$ cat config.mk
export PLATFORM = ihp-sg13g2
export DESIGN_NAME = mem_arbiter
export DESIGN_NICKNAME = d
export VERILOG_FILES = /design/src/rtl/cpu_types_pkg.sv /design/src/rtl/mem_arbiter.sv
export SDC_FILE = /design/constraint.sdc
export NUM_CORES = 1
export LEC_CHECK = 0
export ABC_AREA = 1
export ABC_CLOCK_PERIOD_IN_PS = 2500
export BUFFER_PORTS_ARGS = -buffer_cell sg13g2_buf_2
export CORE_ASPECT_RATIO = 0.75
export CORE_MARGIN = 20
export CORE_UTILIZATION = 40
export DETAILED_ROUTE_END_ITERATION = 8
export GPL_TIMING_DRIVEN = 1
export PLACE_DENSITY_LB_ADDON = 0.2
export SKIP_LAST_GASP = 1
export SLEW_MARGIN = 20
export SYNTH_ARGS = -nofsm -noshare
export SYNTH_HDL_FRONTEND = slang
export SYNTH_SLANG_ARGS = --single-unit
$ cat constraint.sdc
create_clock -name CLK -period 2.5 [get_ports CLK]
set_input_delay 0.125 -clock CLK [delete_from_list [all_inputs] [get_ports CLK]]
set_output_delay 0.125 -clock CLK [all_outputs]
set_load 0.005 [all_outputs]
$ cat src/rtl/cpu_types_pkg.sv
// Shared CPU types: word bus, RAM status and memory-arbiter grant states.
package cpu_types_pkg;

  typedef logic [31:0] word_t;

  typedef enum logic [1:0] {
    FREE   = 2'b00,
    BUSY   = 2'b01,
    ACCESS = 2'b10,
    ERROR  = 2'b11
  } ramstate_t;

  typedef enum logic [1:0] {
    IDLE   = 2'b00,
    DGRANT = 2'b01,
    IGRANT = 2'b10
  } arb_state_t;

endpackage

$ cat src/rtl/mem_arbiter.sv
// Arbitrates the single-ported RAM between icache and dcache: dcache first,
// with a streak limit so a waiting icache is eventually let in.
module mem_arbiter
  import cpu_types_pkg::*;
#(
  parameter int unsigned MAX_D_STREAK = 4,
  parameter int unsigned CNT_W        = 16
) (
  input  logic             CLK,
  input  logic             RST,
  input  logic             iREN,
  input  word_t            iaddr,
  output word_t            iload,
  output logic             iwait,
  input  logic             dREN,
  input  logic             dWEN,
  input  word_t            daddr,
  input  word_t            dstore,
  output word_t            dload,
  output logic             dwait,
  output logic             ramREN,
  output logic             ramWEN,
  output word_t            ramaddr,
  output word_t            ramstore,
  input  word_t            ramload,
  input  ramstate_t        ramstate,
  output logic             ram_err,
  output logic [CNT_W-1:0] dgrant_cnt,
  output logic [CNT_W-1:0] igrant_cnt
);

  localparam int unsigned         STREAK_W   = $clog2(MAX_D_STREAK + 1);
  localparam logic [STREAK_W-1:0] STREAK_MAX = STREAK_W'(MAX_D_STREAK);
  localparam logic [CNT_W-1:0]    CNT_MAX    = {CNT_W{1'b1}};
  localparam logic [CNT_W-1:0]    CNT_ONE    = CNT_W'(1);
  localparam logic [STREAK_W-1:0] STREAK_ONE = STREAK_W'(1);

  arb_state_t          state_r;
  arb_state_t          next_state_s;
  logic [STREAK_W-1:0] dstreak_r;
  logic                done_s;
  logic                d_req_s;
  logic                ram_done_s;

  assign d_req_s    = dREN | dWEN;
  assign ram_done_s = (ramstate == ACCESS) || (ramstate == ERROR);

  // Next-state selection and combinational forwarding between caches and RAM.
  always_comb begin
    next_state_s = state_r;
    done_s       = 1'b0;
    iwait        = 1'b1;
    dwait        = 1'b1;
    ramREN       = 1'b0;
    ramWEN       = 1'b0;
    ramaddr      = 32'h0000_0000;
    ramstore     = 32'h0000_0000;
    iload        = 32'h0000_0000;
    dload        = 32'h0000_0000;
    // Reset forces the idle view immediately, even mid-grant.
    if (RST) begin
      next_state_s = IDLE;
    end else begin
      case (state_r)
        IDLE: begin
          if (d_req_s && !(iREN && (dstreak_r == STREAK_MAX))) begin
            next_state_s = DGRANT;
          end else if (iREN) begin
            next_state_s = IGRANT;
          end else begin
            next_state_s = IDLE;
          end
        end
        DGRANT: begin
          ramaddr  = daddr;
          ramstore = dstore;
          dload    = ramload;
          if (dWEN) begin
            ramWEN = 1'b1;
          end else begin
            ramREN = dREN;
          end
          if (!d_req_s) begin
            next_state_s = IDLE;
          end else if (ram_done_s) begin
            done_s       = 1'b1;
            dwait        = 1'b0;
            next_state_s = IDLE;
          end else begin
            next_state_s = DGRANT;
          end
        end
        IGRANT: begin
          ramaddr = iaddr;
          ramREN  = iREN;
          iload   = ramload;
          if (!iREN) begin
            next_state_s = IDLE;
          end else if (ram_done_s) begin
            done_s       = 1'b1;
            iwait        = 1'b0;
            next_state_s = IDLE;
          end else begin
            next_state_s = IGRANT;
          end
        end
        default: begin
          next_state_s = IDLE;
        end
      endcase
    end
  end

  // Grant state register.
  always_ff @(posedge CLK) begin
    if (RST) begin
      state_r <= IDLE;
    end else begin
      state_r <= next_state_s;
    end
  end

  // Sticky error flag and saturating completion counters; errors do not count.
  always_ff @(posedge CLK) begin
    if (RST) begin
      ram_err    <= 1'b0;
      dgrant_cnt <= {CNT_W{1'b0}};
      igrant_cnt <= {CNT_W{1'b0}};
    end else if (done_s && (ramstate == ERROR)) begin
      ram_err <= 1'b1;
    end else if (done_s && (state_r == DGRANT) && (dgrant_cnt != CNT_MAX)) begin
      dgrant_cnt <= dgrant_cnt + CNT_ONE;
    end else if (done_s && (state_r == IGRANT) && (igrant_cnt != CNT_MAX)) begin
      igrant_cnt <= igrant_cnt + CNT_ONE;
    end else begin
      ram_err <= ram_err;
    end
  end

  // Consecutive dcache completions seen while the icache is waiting.
  always_ff @(posedge CLK) begin
    if (RST) begin
      dstreak_r <= {STREAK_W{1'b0}};
    end else if (done_s && (state_r == DGRANT) && iREN) begin
      if (dstreak_r != STREAK_MAX) begin
        dstreak_r <= dstreak_r + STREAK_ONE;
      end else begin
        dstreak_r <= dstreak_r;
      end
    end else if (done_s && (state_r == IGRANT)) begin
      dstreak_r <= {STREAK_W{1'b0}};
    end else if ((state_r == IDLE) && !iREN) begin
      dstreak_r <= {STREAK_W{1'b0}};
    end else begin
      dstreak_r <= dstreak_r;
    end
  end

endmodule

==> impl_metrics.json, run 1 <==
{
  "track_usage_pct": 12.1,
  "cts_buffers": 9,
  "final_cell_mix": "buf_2 (299), nor2_1 (93), inv_1 (65), buf_1 (46), nor3_1 (42)",
  "outcome": "finished clean",
  "endpoint_kind": "flip-flop",
  "placed_cell_area_sq_um": 8690,
  "syn_inst": 486,
  "dp.cells": 831,
  "drtPass1Iterations": 5,
  "drive_above_1_share_pct": 39.1,
  "synth_compound_area_share_pct": 13.5,
  "ys_seq_elements": 38,
  "core-area_sq_um": 13500,
  "maxCapViolations": 0,
  "reg2reg_depth": 12,
  "slew_headroom_pct": 82.7,
  "metal3_usage_pct": 17.7,
  "drt-initial-drc-count": 383,
  "wl_metal2_mm": 12.9,
  "fin_crit_ns": 2.16,
  "postCtsResizedCells": 0,
  "synth_comb_area_leader": "simple AND/OR/NAND/NOR gates",
  "cp_common_cell": "nor3_2",
  "synth.largest_area_cell": "dfrbpq_1",
  "gr-total-overflow": 0,
  "clk_path_buf_depth": 2,
  "initial_core_util_pct": 42.2,
  "slowest_stage": "nand3_1",
  "htree_levels": 3,
  "routedWlPerCell_microns": 28.5,
  "syn-mean-instance-area_sq_um": 11.7,
  "seq_power_share_pct": 60.1,
  "skew_ns": 0.00527,
  "powerDensity_nw_per_um2": 157,
  "wirelength_mm": 24.0,
  "seq_area_frac_synth_pct": 32.7,
  "die_w_microns": 178,
  "hold_path_depth": 3,
  "drv_fanout": 0,
  "vias_per_cell": 5.43,
  "p_leak_nw": 337,
  "antenna_found_initial": 0,
  "cts_tree": "built",
  "grt_use_metal2_pct": 32.6,
  "port_buffers": 299,
  "mostFrequentLayoutCell": "buf_2",
  "grt_pass1_vias": 4328,
  "hold_violations": 0,
  "wl_metal3_mm": 10.1,
  "fin_cells": 842,
  "crit_path_max_incr_delay_ns": 0.28,
  "p_sw_share_pct": 20.9,
  "synth_cell_types": 28,
  "cts-hold-fix-buffers": 0,
  "taps": 0,
  "rows": 26,
  "drv_slew": 0,
  "die_h_microns": 143,
  "ir_worst_vdd_uv": 1770,
  "netlist.area_leader.share_pct": 32.7,
  "fin_crit_sh_pct": 86.5,
  "grt_pass1_wl_mm": 33.4,
  "ioPinCount": 300,
  "num_vias": 4574,
  "clkPwrFrac_pct": 20.1,
  "cts_setup_buffers": 0,
  "finalNetCount": 977,
  "wl_metal4_microns": 915,
  "drc_errors": 0,
  "intPower_mw": 1.10,
  "cp.required_ns": 2.61,
  "finalPower_mw": 1.39,
  "setup-tns-final_ns": 0,
  "synthMuxAreaShare_pct": 0,
  "synth-simple-area-share_pct": 39.4,
  "grt_start_max_net_pins": 9,
  "globalRoute.busiestLayer": "Metal2",
  "fmax_mhz": 462,
  "crit_type": "flip-flop to flip-flop",
  "clk_pin_slew_worst_paths_ns": 0.04,
  "rsz0062_at_grt": "false",
  "use_metal4_pct": 0,
  "rrSetupSlack_ns": 0.34,
  "ys.warnings.count": 1,
  "cp-start-kind": "flip-flop",
  "clk_latency_ns": 0.22,
  "cts.sink_count": 38,
  "synth-xor-area-share_pct": 2.04,
  "p_switching_mw": 0.290,
  "finalSetupViolCount": 0,
  "crit_arrival_ns": 2.28,
  "area_delta_synth_final_pct": 55.1,
  "die_area_sq_um": 25500,
  "syn_area_sq_um": 5690,
  "diodes": 0,
  "place_congestion": 0.614,
  "dp_hpwl_mm": 21.3,
  "hold_path_class": "input port to flip-flop",
  "synth_area_leaders": "dfrbpq_1 (33%), nor2_1 (12%), nor3_1 (6.7%)",
  "crit_chain": "inv_1 > nor3_2 > nand4_1 > nor3_2 > nand4_1 > nor3_2 > nand3_1 > nand3_1 > inv_8 > buf_1 > nor2_2 > nor2_1",
  "worst_pin_slew_ns": 0.434,
  "design_area_sq_um": 8830,
  "ant_nets": 0,
  "power_frac_comb_pct": 19.8,
  "cp_max_fo": 7,
  "cts-root-buf": "buf_4"
}
==> Yosys cell counts <==
cell and number:
nor2_1 93, inv_1 63, nor3_1 42, dfrbpq_1 38
nor2b_1 37, a22oi_1 32, nand2_1 32, buf_1 31
a21oi_1 24, nand4_1 18, nand3_1 13, nor2_2 9
o21ai_1 8, xnor2_1 8, a221oi_1 6, and2_1 5
nand2b_1 5, a21oi_2 3, nand2_2 3, nor3_2 3
buf_2 2, buf_4 2, buf_8 2, inv_2 2
nand3b_1 2, inv_8 1, nor4_1 1, tiehi 1
==> worst max-delay path, delay by kind of cell (launching register included) <==
family | cells | cell delay (ns)
simple gates | 9 | 1.55
flops | 1 | 0.22
buf+inv | 3 | 0.29
==> path summary, 6_finish.rpt <==
kind | start | endpoint
worst max-delay path | dgrant_cnt[2]$_SDFFE_PP0P_ | dgrant_cnt[10]$_SDFFE_PP0P_
worst min-delay path | iREN | state_r[1]$_SDFF_PP0_
worst max register to register | dgrant_cnt[2]$_SDFFE_PP0P_ | dgrant_cnt[10]$_SDFFE_PP0P_
worst min register to register | dstreak_r[2]$_SDFFE_PP0P_ | dstreak_r[2]$_SDFFE_PP0P_
==> per-layer routing <==
layer	part of all wire [%]	vias up
Metal1	-	2289
Metal2	54	2144
Metal3	42	139
Metal4	3.8	2
Metal5	0.0042	-
==> stage by stage <==
| step | hold WS, ns | setup WS [ns] | utilization [%] |
|---|---|---|---|
| finish | 0.119 | 0.337 | 65.5 |
| detailed placement | 0.283 | 0.400 | 64.4 |
| floorplan | 0.235 | 0.911 | - |
| global route | 0.126 | 0.177 | 65.5 |
| global placement | 0.284 | 0.484 | 64.4 |
| CTS | 0.114 | 0.389 | 65.5 |
==> registers in the layout (all words and copies together), names as in the netlist <==
register / count
state_r: 2
dgrant_cnt: 16
igrant_cnt: 16
dstreak_r: 3
ram_err: 1
==> power groups by stage <==
stage	registers (mW)	logic, mW	clock network [mW]
floorplan	0.842	0.112	0
global placement	0.843	0.261	0
detailed placement	0.843	0.269	0
CTS	0.833	0.270	0.284
global route	0.833	0.297	0.301
finish	0.833	0.274	0.279
==> area by class of cell <==
cell class | count | area [sq um]
Timing Repair Buffer | 345 | 3050
Multi-Input combinational cell | 344 | 3130
Sequential cell | 38 | 1860
Tie cell | 38 | 276
Fill cell | 765 | 4660
Inverter | 66 | 376
Clock buffer | 9 | 131
Clock inverter | 2 | 10.9
==> kinds of logic (layout without fill, tap and decap cells) <==
group,after synthesis,after routing
other,1,38
and+or+nand+nor,263,263
buffers and inverters,103,422
DFF,38,38
xor gates and xnor gates,8,8
AOI/OAI and AO/OA,73,73
(Power assumes the default switching activity.)
==> run 2, diff against run 1 <==
--- a/constraint.sdc
+++ b/constraint.sdc
@@ -3,2 +3,2 @@
 set_output_delay 0.125 -clock CLK [all_outputs]
-set_load 0.005 [all_outputs]
+set_load 0.02 [all_outputs]
==> run 2 against run 1 <==
Effect of this change:
- non-clock buffer count shrank 1
- sequential power barely moved
- clock power down 2%
- worst hold slack worse by 0.019 ns
- clock skew increased by 0.0014 ns
- critical path depth stayed put
- routed wire length is 0.63% lower
- combinational power is 14% higher
- largest cell class unchanged
- clock-buffer cell count unchanged
- maximum frequency is 2.4% lower
- largest power group unchanged
==> impl_metrics.json, run 2 (same netlist as run 1, synthesis figures left out) <==
{
  "die_area_sq_um": 25500,
  "crit_type": "flip-flop to flip-flop",
  "port_buffers": 299,
  "endpoint_kind": "flip-flop",
  "core-area_sq_um": 13500,
  "hold_path_class": "input port to flip-flop",
  "taps": 0,
  "finalPower_mw": 1.42,
  "mostFrequentLayoutCell": "buf_2",
  "outcome": "finished clean",
  "cts-hold-fix-buffers": 0,
  "cp_max_fo": 7,
  "cp.required_ns": 2.61,
  "clkPwrFrac_pct": 19.3,
  "grt_pass1_vias": 4208,
  "dp_hpwl_mm": 21.1,
  "slew_headroom_pct": 83.1,
  "placed_cell_area_sq_um": 8680,
  "clk_path_buf_depth": 2,
  "antenna_found_initial": 0,
  "rows": 26,
  "vias_per_cell": 5.49,
  "finalSetupViolCount": 0,
  "wirelength_mm": 23.8,
  "setup-tns-final_ns": 0,
  "seq_power_share_pct": 58.7,
  "initial_core_util_pct": 42.2,
  "drtPass1Iterations": 4,
  "num_vias": 4617,
  "p_leak_nw": 337,
  "drc_errors": 0,
  "place_congestion": 0.620,
  "drt-initial-drc-count": 337,
  "rsz0062_at_grt": "false",
  "fin_crit_sh_pct": 88.6,
  "dp.cells": 830,
  "gr-total-overflow": 0,
  "cts.sink_count": 38,
  "grt_pass1_wl_mm": 33.2,
  "cts_buffers": 9,
  "multi_input_area_sq_um": 3130,
  "drive_above_1_share_pct": 39.1,
  "cp-start-kind": "flip-flop",
  "ir_worst_vdd_uv": 3650,
  "rrSetupSlack_ns": 0.28,
  "routedWlPerCell_microns": 28.3,
  "final_cell_mix": "buf_2 (299), nor2_1 (93), inv_1 (65), buf_1 (45), nor3_1 (42)",
  "crit_arrival_ns": 2.32,
  "design_area_sq_um": 8820,
  "p_switching_mw": 0.323,
  "area_delta_synth_final_pct": 55.0,
  "fillers": 783,
  "p_sw_share_pct": 22.7,
  "grt_start_max_net_pins": 9,
  "postCtsResizedCells": 0,
  "skew_ns": 0.00664,
  "wl_metal2_mm": 12.7,
  "ant_nets": 0,
  "worst_pin_slew_ns": 0.424,
  "htree_levels": 3,
  "die_w_microns": 178,
  "hold_violations": 0,
  "finalNetCount": 976,
  "clk_latency_ns": 0.23,
  "dr.max_layer_used": "Metal4",
  "wl_metal3_mm": 9.98,
  "power_frac_comb_pct": 22.1,
  "drv_fanout": 0,
  "wl_metal4_mm": 1.17,
  "fin_crit_ns": 2.22,
  "drv_slew": 0,
  "diodes": 0,
  "fin_cells": 841,
  "cts_tree": "built",
  "cts-root-buf": "buf_4",
  "die_h_microns": 143,
  "cts_setup_buffers": 0,
  "register_area_sq_um": 1860,
  "ioPinCount": 300,
  "track_usage_pct": 12.0,
  "maxCapViolations": 0,
  "top_regs": "dgrant_cnt: 16 flops, igrant_cnt: 16 flops, dstreak_r: 3 flops",
  "powerDensity_nw_per_um2": 161,
  "fmax_mhz": 451,
  "clk_pin_slew_worst_paths_ns": 0.04,
  "intPower_mw": 1.10
}
==> run 2: layer usage <==
| metal | vias to the layer above | track usage (%) |
|---|---|---|
| Metal5 | - | 0 |
| Metal4 | 0 | 0.367 |
| Metal3 | 183 | 17.6 |
| Metal2 | 2149 | 32.0 |
| Metal1 | 2285 | - |
==> run 2: cell type report <==
cell class | instances | share of cell area, %
Clock buffer | 9 | 1.48
Inverter | 66 | 4.26
Sequential cell | 38 | 21.1
Timing Repair Buffer | 344 | 34.4
Clock inverter | 2 | 0.123
Tie cell | 38 | 3.13
Multi-Input combinational cell | 344 | 35.5
==> run 2: final timing paths <==
kind	from	endpoint	depth (start not counted)
hold reg to reg	dstreak_r[2]$_SDFFE_PP0P_	dstreak_r[2]$_SDFFE_PP0P_	2
setup reg to reg	dgrant_cnt[1]$_SDFFE_PP0P_	dgrant_cnt[6]$_SDFFE_PP0P_	12
hold / removal	RST	dgrant_cnt[11]$_SDFFE_PP0P_	2
setup / recovery	dgrant_cnt[1]$_SDFFE_PP0P_	dgrant_cnt[6]$_SDFFE_PP0P_	12
==> run 2: power by group through the flow <==
stage,sequential (mW),clock [mW],combinational [mW]
2_1_floorplan,0.845,0,0.149
3_3_place_gp,0.843,0,0.301
3_5_place_dp,0.843,0,0.309
4_1_cts,0.833,0.285,0.310
5_1_grt,0.832,0.307,0.336
6_report,0.833,0.273,0.313
==> run 2: per-stage QoR <==
step / utilization, % / setup slack (ns) / hold slack, ns
final: 65.4 / 0.284 / 0.100
after global routing: 65.4 / 0.166 / 0.0839
after CTS: 65.4 / 0.332 / 0.0910
after detailed placement: 64.3 / 0.349 / 0.293
after global placement: 64.3 / 0.486 / 0.280
after floorplan: - / 0.849 / 0.235
==> run 2: critical path: stages, from the launching register on <==
cell and delay, ns:
dfrbpq_1 0.24, nand2_2 0.08, nor3_2 0.12, nand4_1 0.24, nor3_2 0.20, nand4_1 0.20, nor3_2 0.13, nand3_1 0.27
nand3_1 0.29, inv_8 0.07, buf_1 0.15, nor2_2 0.06, nor2_1 0.05
==> run 3, diff against run 2 <==
Settings changed: CORE_MARGIN 20 to default.
==> run 3 against run 2 <==
Effect of this change:
- critical path depth did not move
- global-route usage fell by 0.32 points
- register-to-register slack improved by 0.23 ns
- highest routed layer is now Metal5
==> impl_metrics.json, run 3 (same netlist as run 1, synthesis figures left out) <==
{
  "area_delta_synth_final_pct": 55.6,
  "rsz0062_at_grt": "false",
  "cts-hold-fix-buffers": 0,
  "cp_max_fo": 8,
  "wirelength_mm": 22.1,
  "hold_violations": 0,
  "crit_type": "flip-flop to flip-flop",
  "track_usage_pct": 11.7,
  "slew_headroom_pct": 84.1,
  "cts_setup_buffers": 0,
  "grt_pass1_wl_mm": 31.3,
  "taps": 0,
  "cts_tree": "built",
  "endpoint_kind": "flip-flop",
  "drtPass1Iterations": 4,
  "r2r-end": "dgrant_cnt[1]$_SDFFE_PP0P_",
  "setup_ws_ns": 0.509,
  "skew_ns": 0.00628,
  "finalNetCount": 981,
  "ioPinCount": 300,
  "grt_start_max_net_pins": 9,
  "hp-start": "iREN",
  "mostFrequentLayoutCell": "buf_2",
  "routedWlPerCell_microns": 26.2,
  "whs_endpoint": "state_r[1]$_SDFF_PP0_",
  "core-area_sq_um": 13500,
  "reg2reg_depth": 12,
  "cp-start-kind": "flip-flop",
  "crit_path_max_incr_delay_ns": 0.23,
  "outcome": "finished clean",
  "fmax_mhz": 502,
  "placed_cell_area_sq_um": 8720,
  "finalPower_mw": 1.41,
  "cts_buffers": 9,
  "drc_errors": 0,
  "drv_slew": 0,
  "die_area_sq_um": 23900,
  "clk_latency_ns": 0.22,
  "grt_pass1_vias": 4258,
  "drt-initial-drc-count": 255,
  "dp_hpwl_mm": 19.7,
  "cts.sink_count": 38,
  "fin_crit_ns": 1.99,
  "die_w_microns": 173,
  "htree_levels": 3,
  "slowest_stage": "dfrbpq_1",
  "crit_chain": "nand2_2 > nor3_2 > nand4_1 > nor3_2 > nand4_1 > nor3_2 > nand3_1 > buf_1 > buf_1 > nand3_1 > nor2b_1 > nor2_1",
  "setup-tns-final_ns": 0,
  "initial_core_util_pct": 42.2,
  "vias_per_cell": 5.52,
  "finalSetupViolCount": 0,
  "fin_crit_sh_pct": 79.6,
  "p_leak_nw": 344,
  "hold_path_class": "input port to flip-flop",
  "gr-total-overflow": 0,
  "drive_above_1_share_pct": 38.9,
  "antenna_found_initial": 0,
  "top_regs": "dgrant_cnt: 16 flops, igrant_cnt: 16 flops, dstreak_r: 3 flops",
  "cp_common_cell": "nor3_2",
  "powerDensity_nw_per_um2": 159,
  "cts-root-buf": "buf_4",
  "rows": 26,
  "port_buffers": 299,
  "clk_pin_slew_worst_paths_ns": 0.04,
  "worst_pin_slew_ns": 0.400,
  "ant_nets": 0,
  "clk_path_buf_depth": 2,
  "postCtsResizedCells": 0,
  "drv_fanout": 0,
  "die_h_microns": 138,
  "maxCapViolations": 0,
  "fillers": 724,
  "r2r_start": "dgrant_cnt[1]$_SDFFE_PP0P_",
  "place_congestion": 0.588,
  "design_area_sq_um": 8860,
  "rrSetupSlack_ns": 0.51,
  "crit_arrival_ns": 2.10,
  "diodes": 0,
  "pre_cts_slack_ns": 0.573,
  "cp.required_ns": 2.61,
  "num_vias": 4672,
  "ir_worst_vdd_uv": 3030,
  "final_cell_mix": "buf_2 (299), nor2_1 (93), inv_1 (65), buf_1 (50), nor3_1 (42)",
  "hold_path_depth": 3
}
==> run 3: report_power, final <==
group | internal, mW | switching, mW
logic | 0.134 | 0.175
registers | 0.829 | 0.00438
clock network | 0.134 | 0.133
==> run 3: per-layer routing <==
layer | wire (microns) | track usage [%] | vias to the layer above
Metal1 | - | - | 2296
Metal2 | 11400 | 30.0 | 2191
Metal3 | 9430 | 17.6 | 183
Metal4 | 1310 | 0.389 | 2
Metal5 | 3 | 0 | -
==> run 3: final cells by class <==
class | instances | area [sq um] | share of cell area (%)
clock buffers | 9 | 131 | 1.47
clock inverters | 2 | 10.9 | 0.123
inverters | 66 | 376 | 4.24
multi-input cells | 344 | 3130 | 35.3
flip-flops and latches | 38 | 1860 | 21.0
tie cells | 38 | 276 | 3.11
repair buffers | 349 | 3080 | 34.7
==> run 3: stage by stage <==
step	cells	utilization (%)	hold slack [ns]
floorplan	523	-	0.235
global placement	835	64.6	0.282
detailed placement	835	64.6	0.286
CTS	846	65.7	0.107
global route	846	65.7	0.103
finish	846	65.7	0.120
==> run 3: worst max-delay path by stage <==
| stage | start | end | slack [ns] | cells after the start |
|---|---|---|---|---|
| 2_1_floorplan | dgrant_cnt[1]$_SDFFE_PP0P_ | dgrant_cnt[11]$_SDFFE_PP0P_ | 0.85 | 12 |
| 3_3_place_gp | dgrant_cnt[1]$_SDFFE_PP0P_ | dgrant_cnt[1]$_SDFFE_PP0P_ | 0.64 | 12 |
| 3_5_place_dp | dgrant_cnt[1]$_SDFFE_PP0P_ | dgrant_cnt[0]$_SDFFE_PP0P_ | 0.57 | 12 |
| 4_1_cts | dgrant_cnt[1]$_SDFFE_PP0P_ | dgrant_cnt[1]$_SDFFE_PP0P_ | 0.53 | 12 |
| 5_1_grt | state_r[1]$_SDFF_PP0_ | igrant_cnt[8]$_SDFFE_PP0P_ | 0.29 | 12 |
| 6_report | dgrant_cnt[1]$_SDFFE_PP0P_ | dgrant_cnt[1]$_SDFFE_PP0P_ | 0.51 | 12 |
==> run 3: critical path: cells and delay by family, from the launching register on <==
kind / cells / cell delay, ns
AND/OR/NAND/NOR: 10 / 1.31
buffers and inverters: 2 / 0.34
flip-flops: 1 / 0.23
